[config.mk]
export PLATFORM = asap7
export DESIGN_NAME = snoop_bus_arbiter
export DESIGN_NICKNAME = d
export VERILOG_FILES = /design/src/rtl/snoop_bus_arbiter.sv
export SDC_FILE = /design/constraint.sdc
export NUM_CORES = 1
export LEC_CHECK = 0
export ABC_AREA = 0
export BUFFER_PORTS_ARGS = -buffer_cell BUFx4_ASAP7_75t_R
export CAP_MARGIN = 20
export CORE_UTILIZATION = 51
export CORNER = BC
export CTS_BUF_LIST = BUFx8_ASAP7_75t_R BUFx16f_ASAP7_75t_R
export DETAILED_ROUTE_END_ITERATION = 16
export HOLD_SLACK_MARGIN = 5.0
export PLACE_DENSITY = 0.76
export SLEW_MARGIN = 20
export SYNTH_ARGS = -nofsm -noshare
export SYNTH_HDL_FRONTEND = slang
export SYNTH_SLANG_ARGS = --single-unit
[constraint.sdc]
# times in ps, capacitances in fF
create_clock -name clock -period 520 [get_ports clock]
set_clock_uncertainty 20 [all_clocks]
set_input_delay 156 -clock clock [delete_from_list [all_inputs] [get_ports clock]]
set_output_delay 156 -clock clock [all_outputs]
set_load 1 [all_outputs]
[src/rtl/snoop_bus_arbiter.sv]
`default_nettype none
// ============================================================================
//  Module      : snoop_bus_arbiter
//  Description : Sequencer and round-robin arbiter for the shared snooping bus
//                between cache1 (proc1), cache2 (proc2) and main memory. Grants
//                the bus to one cache at a time, broadcasts the requester's
//                9-bit word, then collects the response: a ReadHit from the
//                other cache or data from memory. A bounded wait aborts
//                with a timeout pulse.
//  Ports       : clock, reset (sync, active-high)
//                req_p1/req_p2       level bus requests
//                cache1_bus/cache2_bus/mem_data  9-bit words {msg,tag,value}
//                mem_valid           mem_data valid this cycle
//                gnt_p1/gnt_p2       bus grants (registered)
//                bus_out             word driven on shared bus (registered)
//                done/timeout        1-cycle completion / abort pulses
//                busy                sequencer not idle
//  Revision    : 1.0 - initial release
// ============================================================================
module snoop_bus_arbiter #(
    parameter int TIMEOUT = 8
) (
    input  logic       clock,
    input  logic       reset,
    input  logic       req_p1,
    input  logic       req_p2,
    input  logic [8:0] cache1_bus,
    input  logic [8:0] cache2_bus,
    input  logic [8:0] mem_data,
    input  logic       mem_valid,
    output logic       gnt_p1,
    output logic       gnt_p2,
    output logic [8:0] bus_out,
    output logic       done,
    output logic       busy,
    output logic       timeout
);

    localparam logic [1:0] C_READ_MISS  = 2'b01;
    localparam logic [1:0] C_READ_HIT   = 2'b10;
    localparam logic [1:0] C_WRITE_BACK = 2'b11;
    localparam logic       C_P1         = 1'b0;
    localparam logic       C_P2         = 1'b1;
    localparam logic [7:0] C_WAIT_LAST  = 8'(TIMEOUT - 1);

    typedef enum logic [2:0] {
        S_IDLE  = 3'd0,
        S_GRANT = 3'd1,
        S_ADDR  = 3'd2,
        S_WAIT  = 3'd3,
        S_DONE  = 3'd4
    } state_t;

    state_t     r_state, w_state_nxt;
    logic       r_sel, w_sel_nxt;          // granted requester
    logic       r_last, w_last_nxt;        // last completed requester
    // Only msg and tag of the latched command are consulted later; the
    // value nibble reaches the bus directly when entering ADDR.
    logic [1:0] r_cmd_msg, w_cmd_msg_nxt;
    logic [2:0] r_cmd_tag, w_cmd_tag_nxt;
    logic [7:0] r_cnt, w_cnt_nxt;

    logic       r_gnt_p1, r_gnt_p2, r_done, r_busy, r_timeout;
    logic [8:0] r_bus_out;
    logic       w_done_nxt, w_timeout_nxt;
    logic [8:0] w_bus_nxt;

    logic [8:0] w_sel_word;
    logic [8:0] w_other_word;
    logic       w_cache_hit;
    logic       w_mem_hit;

    // Memory response msg bits carry no information for the sequencer.
    logic       w_unused;
    assign w_unused = &{1'b0, mem_data[8:7]};

    assign w_sel_word   = (r_sel == C_P2) ? cache2_bus : cache1_bus;
    assign w_other_word = (r_sel == C_P2) ? cache1_bus : cache2_bus;
    assign w_cache_hit  = (w_other_word[8:7] == C_READ_HIT) &&
                          (w_other_word[6:4] == r_cmd_tag);
    assign w_mem_hit    = mem_valid && (mem_data[6:4] == r_cmd_tag);

    always_comb begin
        w_state_nxt   = r_state;
        w_sel_nxt     = r_sel;
        w_last_nxt    = r_last;
        w_cmd_msg_nxt = r_cmd_msg;
        w_cmd_tag_nxt = r_cmd_tag;
        w_cnt_nxt     = r_cnt;
        w_bus_nxt     = '0;
        w_done_nxt    = 1'b0;
        w_timeout_nxt = 1'b0;

        case (r_state)
            S_IDLE: begin
                if (req_p1 && req_p2) begin
                    w_sel_nxt   = (r_last == C_P1) ? C_P2 : C_P1;
                    w_state_nxt = S_GRANT;
                end else if (req_p1) begin
                    w_sel_nxt   = C_P1;
                    w_state_nxt = S_GRANT;
                end else if (req_p2) begin
                    w_sel_nxt   = C_P2;
                    w_state_nxt = S_GRANT;
                end
            end
            S_GRANT: begin
                w_cmd_msg_nxt = w_sel_word[8:7];
                w_cmd_tag_nxt = w_sel_word[6:4];
                w_bus_nxt     = w_sel_word;   // visible for the ADDR cycle
                w_state_nxt   = S_ADDR;
            end
            S_ADDR: begin
                if (r_cmd_msg == C_READ_MISS) begin
                    w_cnt_nxt   = '0;
                    w_state_nxt = S_WAIT;
                end else begin
                    // WriteBack completes here; 00 and ReadHit are NOPs.
                    w_done_nxt  = 1'b1;
                    w_state_nxt = S_DONE;
                end
            end
            S_WAIT: begin
                if (w_cache_hit) begin
                    w_bus_nxt   = w_other_word;
                    w_done_nxt  = 1'b1;
                    w_state_nxt = S_DONE;
                end else if (w_mem_hit) begin
                    w_bus_nxt   = {C_READ_HIT, mem_data[6:0]};
                    w_done_nxt  = 1'b1;
                    w_state_nxt = S_DONE;
                end else if (r_cnt == C_WAIT_LAST) begin
                    w_done_nxt    = 1'b1;
                    w_timeout_nxt = 1'b1;
                    w_state_nxt   = S_DONE;
                end else begin
                    w_cnt_nxt = r_cnt + 8'd1;
                end
            end
            S_DONE: begin
                w_last_nxt  = r_sel;
                w_state_nxt = S_IDLE;
            end
            default: begin
                w_state_nxt = S_IDLE;
            end
        endcase
    end

    always_ff @(posedge clock) begin
        if (reset) begin
            r_state   <= S_IDLE;
            r_sel     <= C_P1;
            r_last    <= C_P2;   // proc1 wins the first tie
            r_cmd_msg <= '0;
            r_cmd_tag <= '0;
            r_cnt     <= '0;
            r_gnt_p1  <= 1'b0;
            r_gnt_p2  <= 1'b0;
            r_bus_out <= '0;
            r_done    <= 1'b0;
            r_busy    <= 1'b0;
            r_timeout <= 1'b0;
        end else begin
            r_state   <= w_state_nxt;
            r_sel     <= w_sel_nxt;
            r_last    <= w_last_nxt;
            r_cmd_msg <= w_cmd_msg_nxt;
            r_cmd_tag <= w_cmd_tag_nxt;
            r_cnt     <= w_cnt_nxt;
            // Outputs are registered from the next state so they line up
            // with the state they describe.
            r_gnt_p1  <= (w_state_nxt != S_IDLE) && (w_sel_nxt == C_P1);
            r_gnt_p2  <= (w_state_nxt != S_IDLE) && (w_sel_nxt == C_P2);
            r_busy    <= (w_state_nxt != S_IDLE);
            r_bus_out <= w_bus_nxt;
            r_done    <= w_done_nxt;
            r_timeout <= w_timeout_nxt;
        end
    end

    assign gnt_p1  = r_gnt_p1;
    assign gnt_p2  = r_gnt_p2;
    assign bus_out = r_bus_out;
    assign done    = r_done;
    assign busy    = r_busy;
    assign timeout = r_timeout;

endmodule
`default_nettype wire

* Yosys cells after proc, flatten, opt, wreduce, memory -nomap -nowiden
Cells that the tools add are included.
** Storage, ports and cells
- Logic and storage cells :: 66
- Register bits :: 32
** Operators by class
- Add/subtract/negate cells :: 1
- Equal/unequal tests :: 13
- Reductions and logical operators :: 10
- Mux-type cells :: 28
- Bitwise gates (word level) :: 2
** Operators by type and width (count)
- $mux W9 :: 4
- $mux W8 :: 4
- $mux W3 :: 7
- $pmux W9 S2 :: 1
- $pmux W8 S2 :: 1
- $pmux W3 S4 :: 1
- $mux W1 :: 9
- $add A8 B1 Y8 const B :: 1
- $eq A8 B3 Y1 const B :: 1
- $ne A2 B2 Y1 const B :: 4
- $eq A3 B2 Y1 const B :: 2
- $eq A3 B3 Y1 :: 2
- $logic_and A1 B1 Y1 :: 5
- $reduce_and A5 Y1 :: 1
- $reduce_or A4 Y1 :: 1
- $eq A3 B1 Y1 const B :: 1
- $eq A3 B3 Y1 const B :: 1
- $logic_not A3 Y1 :: 1
- $reduce_bool A3 Y1 :: 1
- $eq A2 B1 Y1 const B :: 1
- $eq A2 B2 Y1 const B :: 1
- $not A1 Y1 :: 2
- $pmux W1 S2 :: 1
- $reduce_bool A2 Y1 :: 1

* Longest topological paths before layout
Gate-level depths: netlist of the first run.
- Depth in word-level cells :: 7
- Depth in mapped cells :: 9
- Mapped depth without buffers :: 7

* Worst setup path before layout of the first run
Ideal clock, no wire load.
- Path kind :: input -> register
- From :: input mem_data[5]
- To :: register r_cnt[2]
- Setup time :: 8.9 ps
- Data arrival time :: 311.9 ps
- Stages on the path :: 8
- Setup slack :: 179.1 ps
- Cell sequence :: XOR2x2 AND4x1 BUFx3 OR2x2 NOR2x1 AO21x2 AND5x1 OR3x1
** Between the ends
- Word-level cells in the longest chain between the ends :: 4
** Ends and longest elaborated chain
- start: declaration :: RTL line 29 : input logic [8:0] mem_data,
- $eq A3 B3 Y1 :: RTL line 81 : assign w_mem_hit = mem_valid && (mem_data[6:4] == r_cmd_tag);
- $logic_and A1 B1 Y1 :: RTL line 81
- $ne A2 B2 Y1 (no source line)
- $reduce_and A5 Y1 (no source line)
- end signal: assignment :: RTL line 170 : r_cnt <= w_cnt_nxt;
- end: declaration :: RTL line 61 : logic [7:0] r_cnt, w_cnt_nxt;
No other way between the ends.
A chain may end at the register's enable or synchronous reset.

* Worst setup path after layout of the first run
- From :: register r_sel
- To :: register r_cnt[2]
** Between the ends
- Word-level cells in the longest chain between the ends :: 5
- Elaborated cells on any way between the ends :: 6
- Those cells by class :: eq/ne (3); mux (1); reduce/logical (2)
** Ends and longest elaborated chain
- start: declaration :: RTL line 55 : logic r_sel, w_sel_nxt;
- start signal: assignment :: RTL line 166 : r_sel <= w_sel_nxt;
- $mux W9 (*) :: RTL line 78 : assign w_other_word = (r_sel == C_P2) ? cache1_bus : cache2_bus;
- $eq A3 B3 Y1 or $eq A2 B2 Y1 (tied branches) :: RTL line 80, 79
- $logic_and A1 B1 Y1 (*) :: RTL line 79 : assign w_cache_hit = (w_other_word[8:7] == C_READ_HIT) &&
- $ne A2 B2 Y1 (no source line) (*)
- $reduce_and A5 Y1 (no source line) (*)
Mark *: on every way between the ends. The rest lies on a longest branch, timed or not.

==> results.tsv, run 1 <==
metric	value	unit
status	finished clean	
period_share	69.09	%
clkTransAtPathRegs	11	ps
finalNetCount	312	
die_area	89.28	µm²
grtUsageTotal	7.816	%
layout_min_cycle_time	359.3	ps
ys_types	30	
port_buffers	43	
syn-num-nets	272	
hold_buffers	0	
worstRegToRegCells	7	
crit_path_start	r_sel	
vias	2172	
worst-endpoint-required	533	ps
htreeDepth	2	
diodes	0	
setup_ws	160.7	ps
viasPerCell	6.484	
preCtsSetupSlack	140.4	ps
grt_overflow	0	
clkLatencyLatePin	36	ps
dr_wl_m3	242	µm
startpoint_type	flop	
grt_pass1_wl	889	µm
cts_root_buf	BUFx8	
drive_above_1_share	37.37	%
r2r-start	r_sel	
die_h	9.449	µm
crit_type	reg -> reg	
cts.sinks	32	
final_common_cell	BUFx4	
cts_max_path_buffers	2	
ys_seq_area_share	32.97	%
syn_inst	240	
ir_worst_vdd	2335	µV
endpoint	r_cnt[2]	
cts-buffers-inserted	5	
cts_tree	done	
final_cell_mix	BUFx4, INVx1, DFFHQNx1	
dpl.hpwl	403.8	µm
coreArea	53.93	µm²
ys_ff_latch	32	
wirelength	529	µm
wl_m4	47	µm
postCtsSetupBuffers	0	
pin_count	46	
wl_m2	212	µm
gp_congestion	0.5024	
cellLeakagePower	22.40	nW
utilization	63.83	%
drc	0	
cts-resized-gates	0	
ff2ff_setup_slack	161	ps
powerDensity	7751	nW/µm²
dr.pass1.iters	3	
rsz0062_at_grt	false	
grt_max_degree	21	
relSlewSlack	65.77	%
setup_tns	0	ps
worstMarginPinSlew	109.5	ps
worstPathMaxFanout	20	
worstSetupEndpointType	flop	
fmax	2783	MHz
areaGrowthSynthToFinish	21.64	%
row_count	27	
syn_avg_cell_area	0.1179	µm²
whs	26.19	ps
total_power	0.0002668	W
min_path_type	reg -> reg	
maxCapViolCount	0	
r2r_end	r_cnt[2]	
ys_warn_count	1	
die_x	9.449	µm
initial_utilization	52.47	%
first_global_vias	2072	
finalMaxSlewViolations	0	
avgRoutedWirePerCell	1.579	µm
synthesis.area	28.30	µm²
report.final.hold_viol_count	0	
drt-initial-drc-count	61	
setup_viol	0	
cp.arrival	373	ps
postRouteAntennaNets	0	
[critical path: stages, from the launching register on]
cell and delay (ps):
DFFHQNx1 80, INVx1 65, AO21x2 40, XNOR2x1 16, OR4x1 49, AO21x2 36
AND5x1 22, OR3x1 20
[cells by family after synthesis]
group	share of synthesized area (%)
AND/OR/NAND/NOR	30.19
XOR/XNOR	5.255
buffers and inverters	8.707
AO/OA/AOI/OAI	22.87
flip-flops	32.97
[per-layer routing]
| metal | vias up | share of wire (%) | global-route usage [%] |
|---|---|---|---|
| M1 | 889 | - | - |
| M7 | - | 0 | 0 |
| M2 | 1132 | 40 | 17.69 |
| M3 | 118 | 46 | 15.05 |
| M4 | 33 | 8.9 | 2.266 |
| M6 | 0 | 0 | 0 |
| M5 | 0 | 4.9 | 3.142 |
[synthesized netlist by cell type]
cell type	count	area [µm²]
AND2x2	26	2.274
AND2x4	1	0.1458
AND3x1	24	2.100
AND4x1	5	0.5103
AND5x1	1	0.1166
AO21x1	21	1.837
AO21x2	6	0.6124
AO221x1	7	1.021
AO31x2	1	0.2333
AO32x1	2	0.2333
AO32x2	1	0.1312
AOI21x1	6	0.6998
BUFx2	7	0.5103
BUFx3	1	0.08748
BUFx6f	2	0.2916
DFFHQNx1	32	9.331
INVx1	36	1.575
NAND2x1	8	0.6998
NAND2x2	1	0.1458
NOR2x1	12	1.050
NOR3x1	1	0.1604
OA211x2	7	0.8165
OA21x2	3	0.3062
OAI21x1	5	0.5832
OR2x2	3	0.2624
OR3x1	10	0.8748
OR4x1	2	0.2041
XNOR2x1	3	0.5249
XNOR2x2	3	0.4811
XOR2x2	3	0.4811
[state kept, by name (all words and copies together), names as in the netlist]
register	count
r_last	1
busy	1
gnt_p2	1
r_sel	1
r_state	3
r_cmd_msg	2
bus_out	9
done	1
r_cmd_tag	3
r_cnt	8
timeout	1
gnt_p1	1
[area by class of cell]
class / instances / area [µm²]
Clock buffer: 5 / 0.8748
Timing Repair Buffer: 43 / 4.389
Multi-Input combinational cell: 162 / 16.50
Tap cell: 54 / 1.575
Fill cell: 309 / 19.51
Sequential cell: 32 / 9.331
Clock inverter: 3 / 0.1750
Inverter: 36 / 1.575
[how the worst min path moves through the flow]
stage,depth (start not counted),endpoint,startpoint
floorplan,2,r_last,r_last
global placement,2,r_last,r_last
detailed placement,2,r_last,r_last
CTS,2,r_last,r_last
global route,2,r_last,r_last
finish,2,r_last,r_last
[where the power goes]
group	switching (W)	leakage, nW	internal [W]	total (W)
registers	0.00000653	5.20	0.000103	0.000110
logic	0.0000338	16.3	0.0000427	0.0000765
clock network	0.0000349	0.859	0.0000455	0.0000804
total	0.0000753	22.4	0.000192	0.000267
[through the flow]
stage / instance area, µm² / std cells
floorplan: 28.30 / 240
global placement: 33.37 / 327
detailed placement: 33.37 / 327
CTS: 34.42 / 335
global route: 34.42 / 335
finish: 34.42 / 335
No activity file was read; power rests on OpenSTA's default activity.
==> run 2: changes to the inputs <==
Settings changed: ABC_AREA 0 to 1, PLACE_DENSITY 0.76 to 0.75.
Clock period 520 ps to 340 ps, I/O delays scaled along.
==> run 2 against run 1 <==
- design area grew 19%
- synthesized area is 22% higher
- largest cell class unchanged
- global-route usage down 0.14 points
- utilization fell by 2.1 points
- largest power group unchanged
- setup slack got worse by 98 ps
- wire length increased by 14%
- critical path depth up 4
==> results.tsv, run 2 <==
metric	value	unit
ys_async_sr_fraction	0	%
clkTransAtPathRegs	12	ps
synth.most_common_cell	NAND2x1	
yosys.area.top_type_share	26.96	%
port_buffers	43	
ys_seq_area_share	26.96	%
status	finished clean	
postRouteAntennaNets	0	
die_area	104.8	µm²
crit_cells	11	
die_h	10.24	µm
powerDensity	11000	nW/µm²
critical_path.top_delay_family	compound AO/OA/AOI/OAI gates	
syn_inst	310	
cts-buffers-inserted	5	
ys_warn_count	1	
largest_reg_flops	9	
multiInputGateArea	21.75	µm²
rsz0062_at_grt	false	
ys_types	28	
htreeDepth	2	
row_count	30	
dpl.cell_count	403	
r2r_end	r_cnt[2]	
dr.pass1.iters	4	
cts-resized-gates	0	
drive_above_1_share	25.07	%
setup_tns	0	ps
crit_slowest_cell	DFFHQNx1	
ys_ff_latch	32	
die_x	10.24	µm
postCtsSetupBuffers	0	
cp.arrival	285	ps
synth_ff_type	DFFHQNx1	
setup_viol	0	
cpPeakStageDelay	45	ps
report.final.hold_viol_count	0	
p_int	0.0003087	W
cts_tree	done	
worstRegToRegCells	11	
finalMaxSlewViolations	0	
cp_cell_sequence	BUFx3 -> NAND2x1 -> INVx1 -> OAI21x1 -> NAND2x1 -> NAND2x1 -> OAI21x1 -> OAI21x1 -> BUFx3 -> AOI21x1 -> AOI21x1	
drc	0	
layout_min_cycle_time	277.6	ps
clkLatencyLatePin	36	ps
p_switching	0.0001427	W
swShare	31.61	%
worstPathMaxFanout	25	
period_share	81.65	%
drt-initial-drc-count	32	
grt_overflow	0	
grtUsageTotal	7.677	%
synth.top_cells.by_count	NAND2x1, INVx1, DFFHQNx1	
gp_congestion	0.5136	
cts.sinks	32	
viasPerCell	5.998	
final_common_cell	NAND2x1	
synthesis.area	34.61	µm²
crit_path_start	r_sel	
ir_worst_vdd	3053	µV
cts_max_path_buffers	2	
r2r-start	r_sel	
first_global_vias	2391	
initial_utilization	52.06	%
dpl.hpwl	479.6	µm
coreArea	66.48	µm²
vias	2465	
worstSetupEndpointType	flop	
seqPwrFrac	36.9	%
ff2ff_setup_slack	62	ps
wirelength	601	µm
seqCellArea	9.331	µm²
maxCapViolCount	0	
min_path_type	reg -> reg	
layoutNonFillerInstCount	411	
worst-endpoint-required	348	ps
endpoint	r_cnt[2]	
worstMarginPinSlew	79.05	ps
syn-num-nets	342	
combinationalPowerShare	29.4	%
crit_buf_inv	3	
finalNetCount	382	
fmax	3602	MHz
final_cell_mix	NAND2x1, INVx1, BUFx4	
utilization	61.73	%
diodes	0	
pin_count	46	
grt_max_degree	26	
synthTopCellsByArea	DFFHQNx1, NAND2x1, AOI21x1	
crit_type	reg -> reg	
hold_buffers	0	
grt_pass1_wl	1014	µm
cts_root_buf	BUFx8	
clkPwrFrac	33.7	%
areaGrowthSynthToFinish	18.58	%
fill_cells	385	
relSlewSlack	75.30	%
syn_avg_cell_area	0.1117	µm²
cellLeakagePower	26.17	nW
synth.largest_area_cell	DFFHQNx1	
avgRoutedWirePerCell	1.462	µm
startpoint_type	flop	
-- run 2: cell count changes after synthesis, sizes merged, moves of 4 or more --
cell / delta
AO21: -4
OR3: -9
NAND2: +51
AOI21: +25
NOR2: +19
OA211: -7
INV: +13
AO221: -7
AND2: -17
OAI21: +15
AND3: -13
OA21: +5
-- run 2: worst min-delay path by stage --
| stage | start | slack [ps] | depth (start not counted) | endpoint |
|---|---|---|---|---|
| finish | r_cmd_msg[1] | 30 | 2 | r_cmd_msg[1] |
| global route | r_cmd_msg[1] | 31 | 2 | r_cmd_msg[1] |
| CTS | r_cmd_msg[1] | 29 | 2 | r_cmd_msg[1] |
| detailed placement | r_cmd_msg[1] | 29 | 2 | r_cmd_msg[1] |
| global placement | r_cmd_msg[1] | 29 | 2 | r_cmd_msg[1] |
| floorplan | r_cmd_msg[1] | 27 | 2 | r_cmd_msg[1] |
-- run 2: cell families after synthesis --
group | after synthesis | share of synthesized area (%)
AND/OR/NAND/NOR | 123 | 32.56
buffers and inverters | 62 | 10.19
flip-flops | 32 | 26.96
AO/OA/AOI/OAI | 84 | 26.12
XOR/XNOR | 9 | 4.170
-- run 2: through the flow --
stage	setup slack [ps]	power, W	hold WS [ps]	cell area [µm²]
global placement	35.51	0.0003026	28.57	39.72
floorplan	77.00	0.0002785	27.34	34.61
finish	62.38	0.0004514	29.71	41.04
global route	52.66	0.0004638	30.84	41.04
detailed placement	33.29	0.0003034	28.94	39.72
CTS	64.88	0.0004533	29.33	41.04
-- run 2: layout make-up --
type / instances / area share [%]
inverters: 49 / 5.435
repair buffers: 46 / 11.33
clock inverters: 2 / 0.3197
flip-flops and latches: 32 / 22.74
clock buffers: 6 / 2.913
multi-input cells: 216 / 53.00
well taps: 60 / 4.263
-- run 2: routing by layer --
| metal | track usage (%) | wire (µm) | up-vias |
|---|---|---|---|
| M3 | 14.26 | 268 | 94 |
| M5 | 2.836 | 23 | 0 |
| M6 | 0 | 0 | 0 |
| M2 | 17.63 | 258 | 1287 |
| M1 | - | - | 1062 |
| M4 | 2.845 | 51 | 22 |
| M7 | 0 | 0 | - |
-- run 2: power by group through the flow --
| stage | Sequential (W) | Clock (W) | Combinational, W |
|---|---|---|---|
| floorplan | 0.000166 | 0 | 0.000113 |
| global placement | 0.000171 | 0 | 0.000132 |
| detailed placement | 0.000171 | 0 | 0.000133 |
| CTS | 0.000166 | 0.000154 | 0.000133 |
| global route | 0.000167 | 0.000158 | 0.000139 |
| finish | 0.000166 | 0.000152 | 0.000133 |
-- run 2: tightest hold or removal path, stage by stage (launching register included) --
cell,delay (ps)
DFFHQNx1,40
AO21x1,14
AOI21x1,7
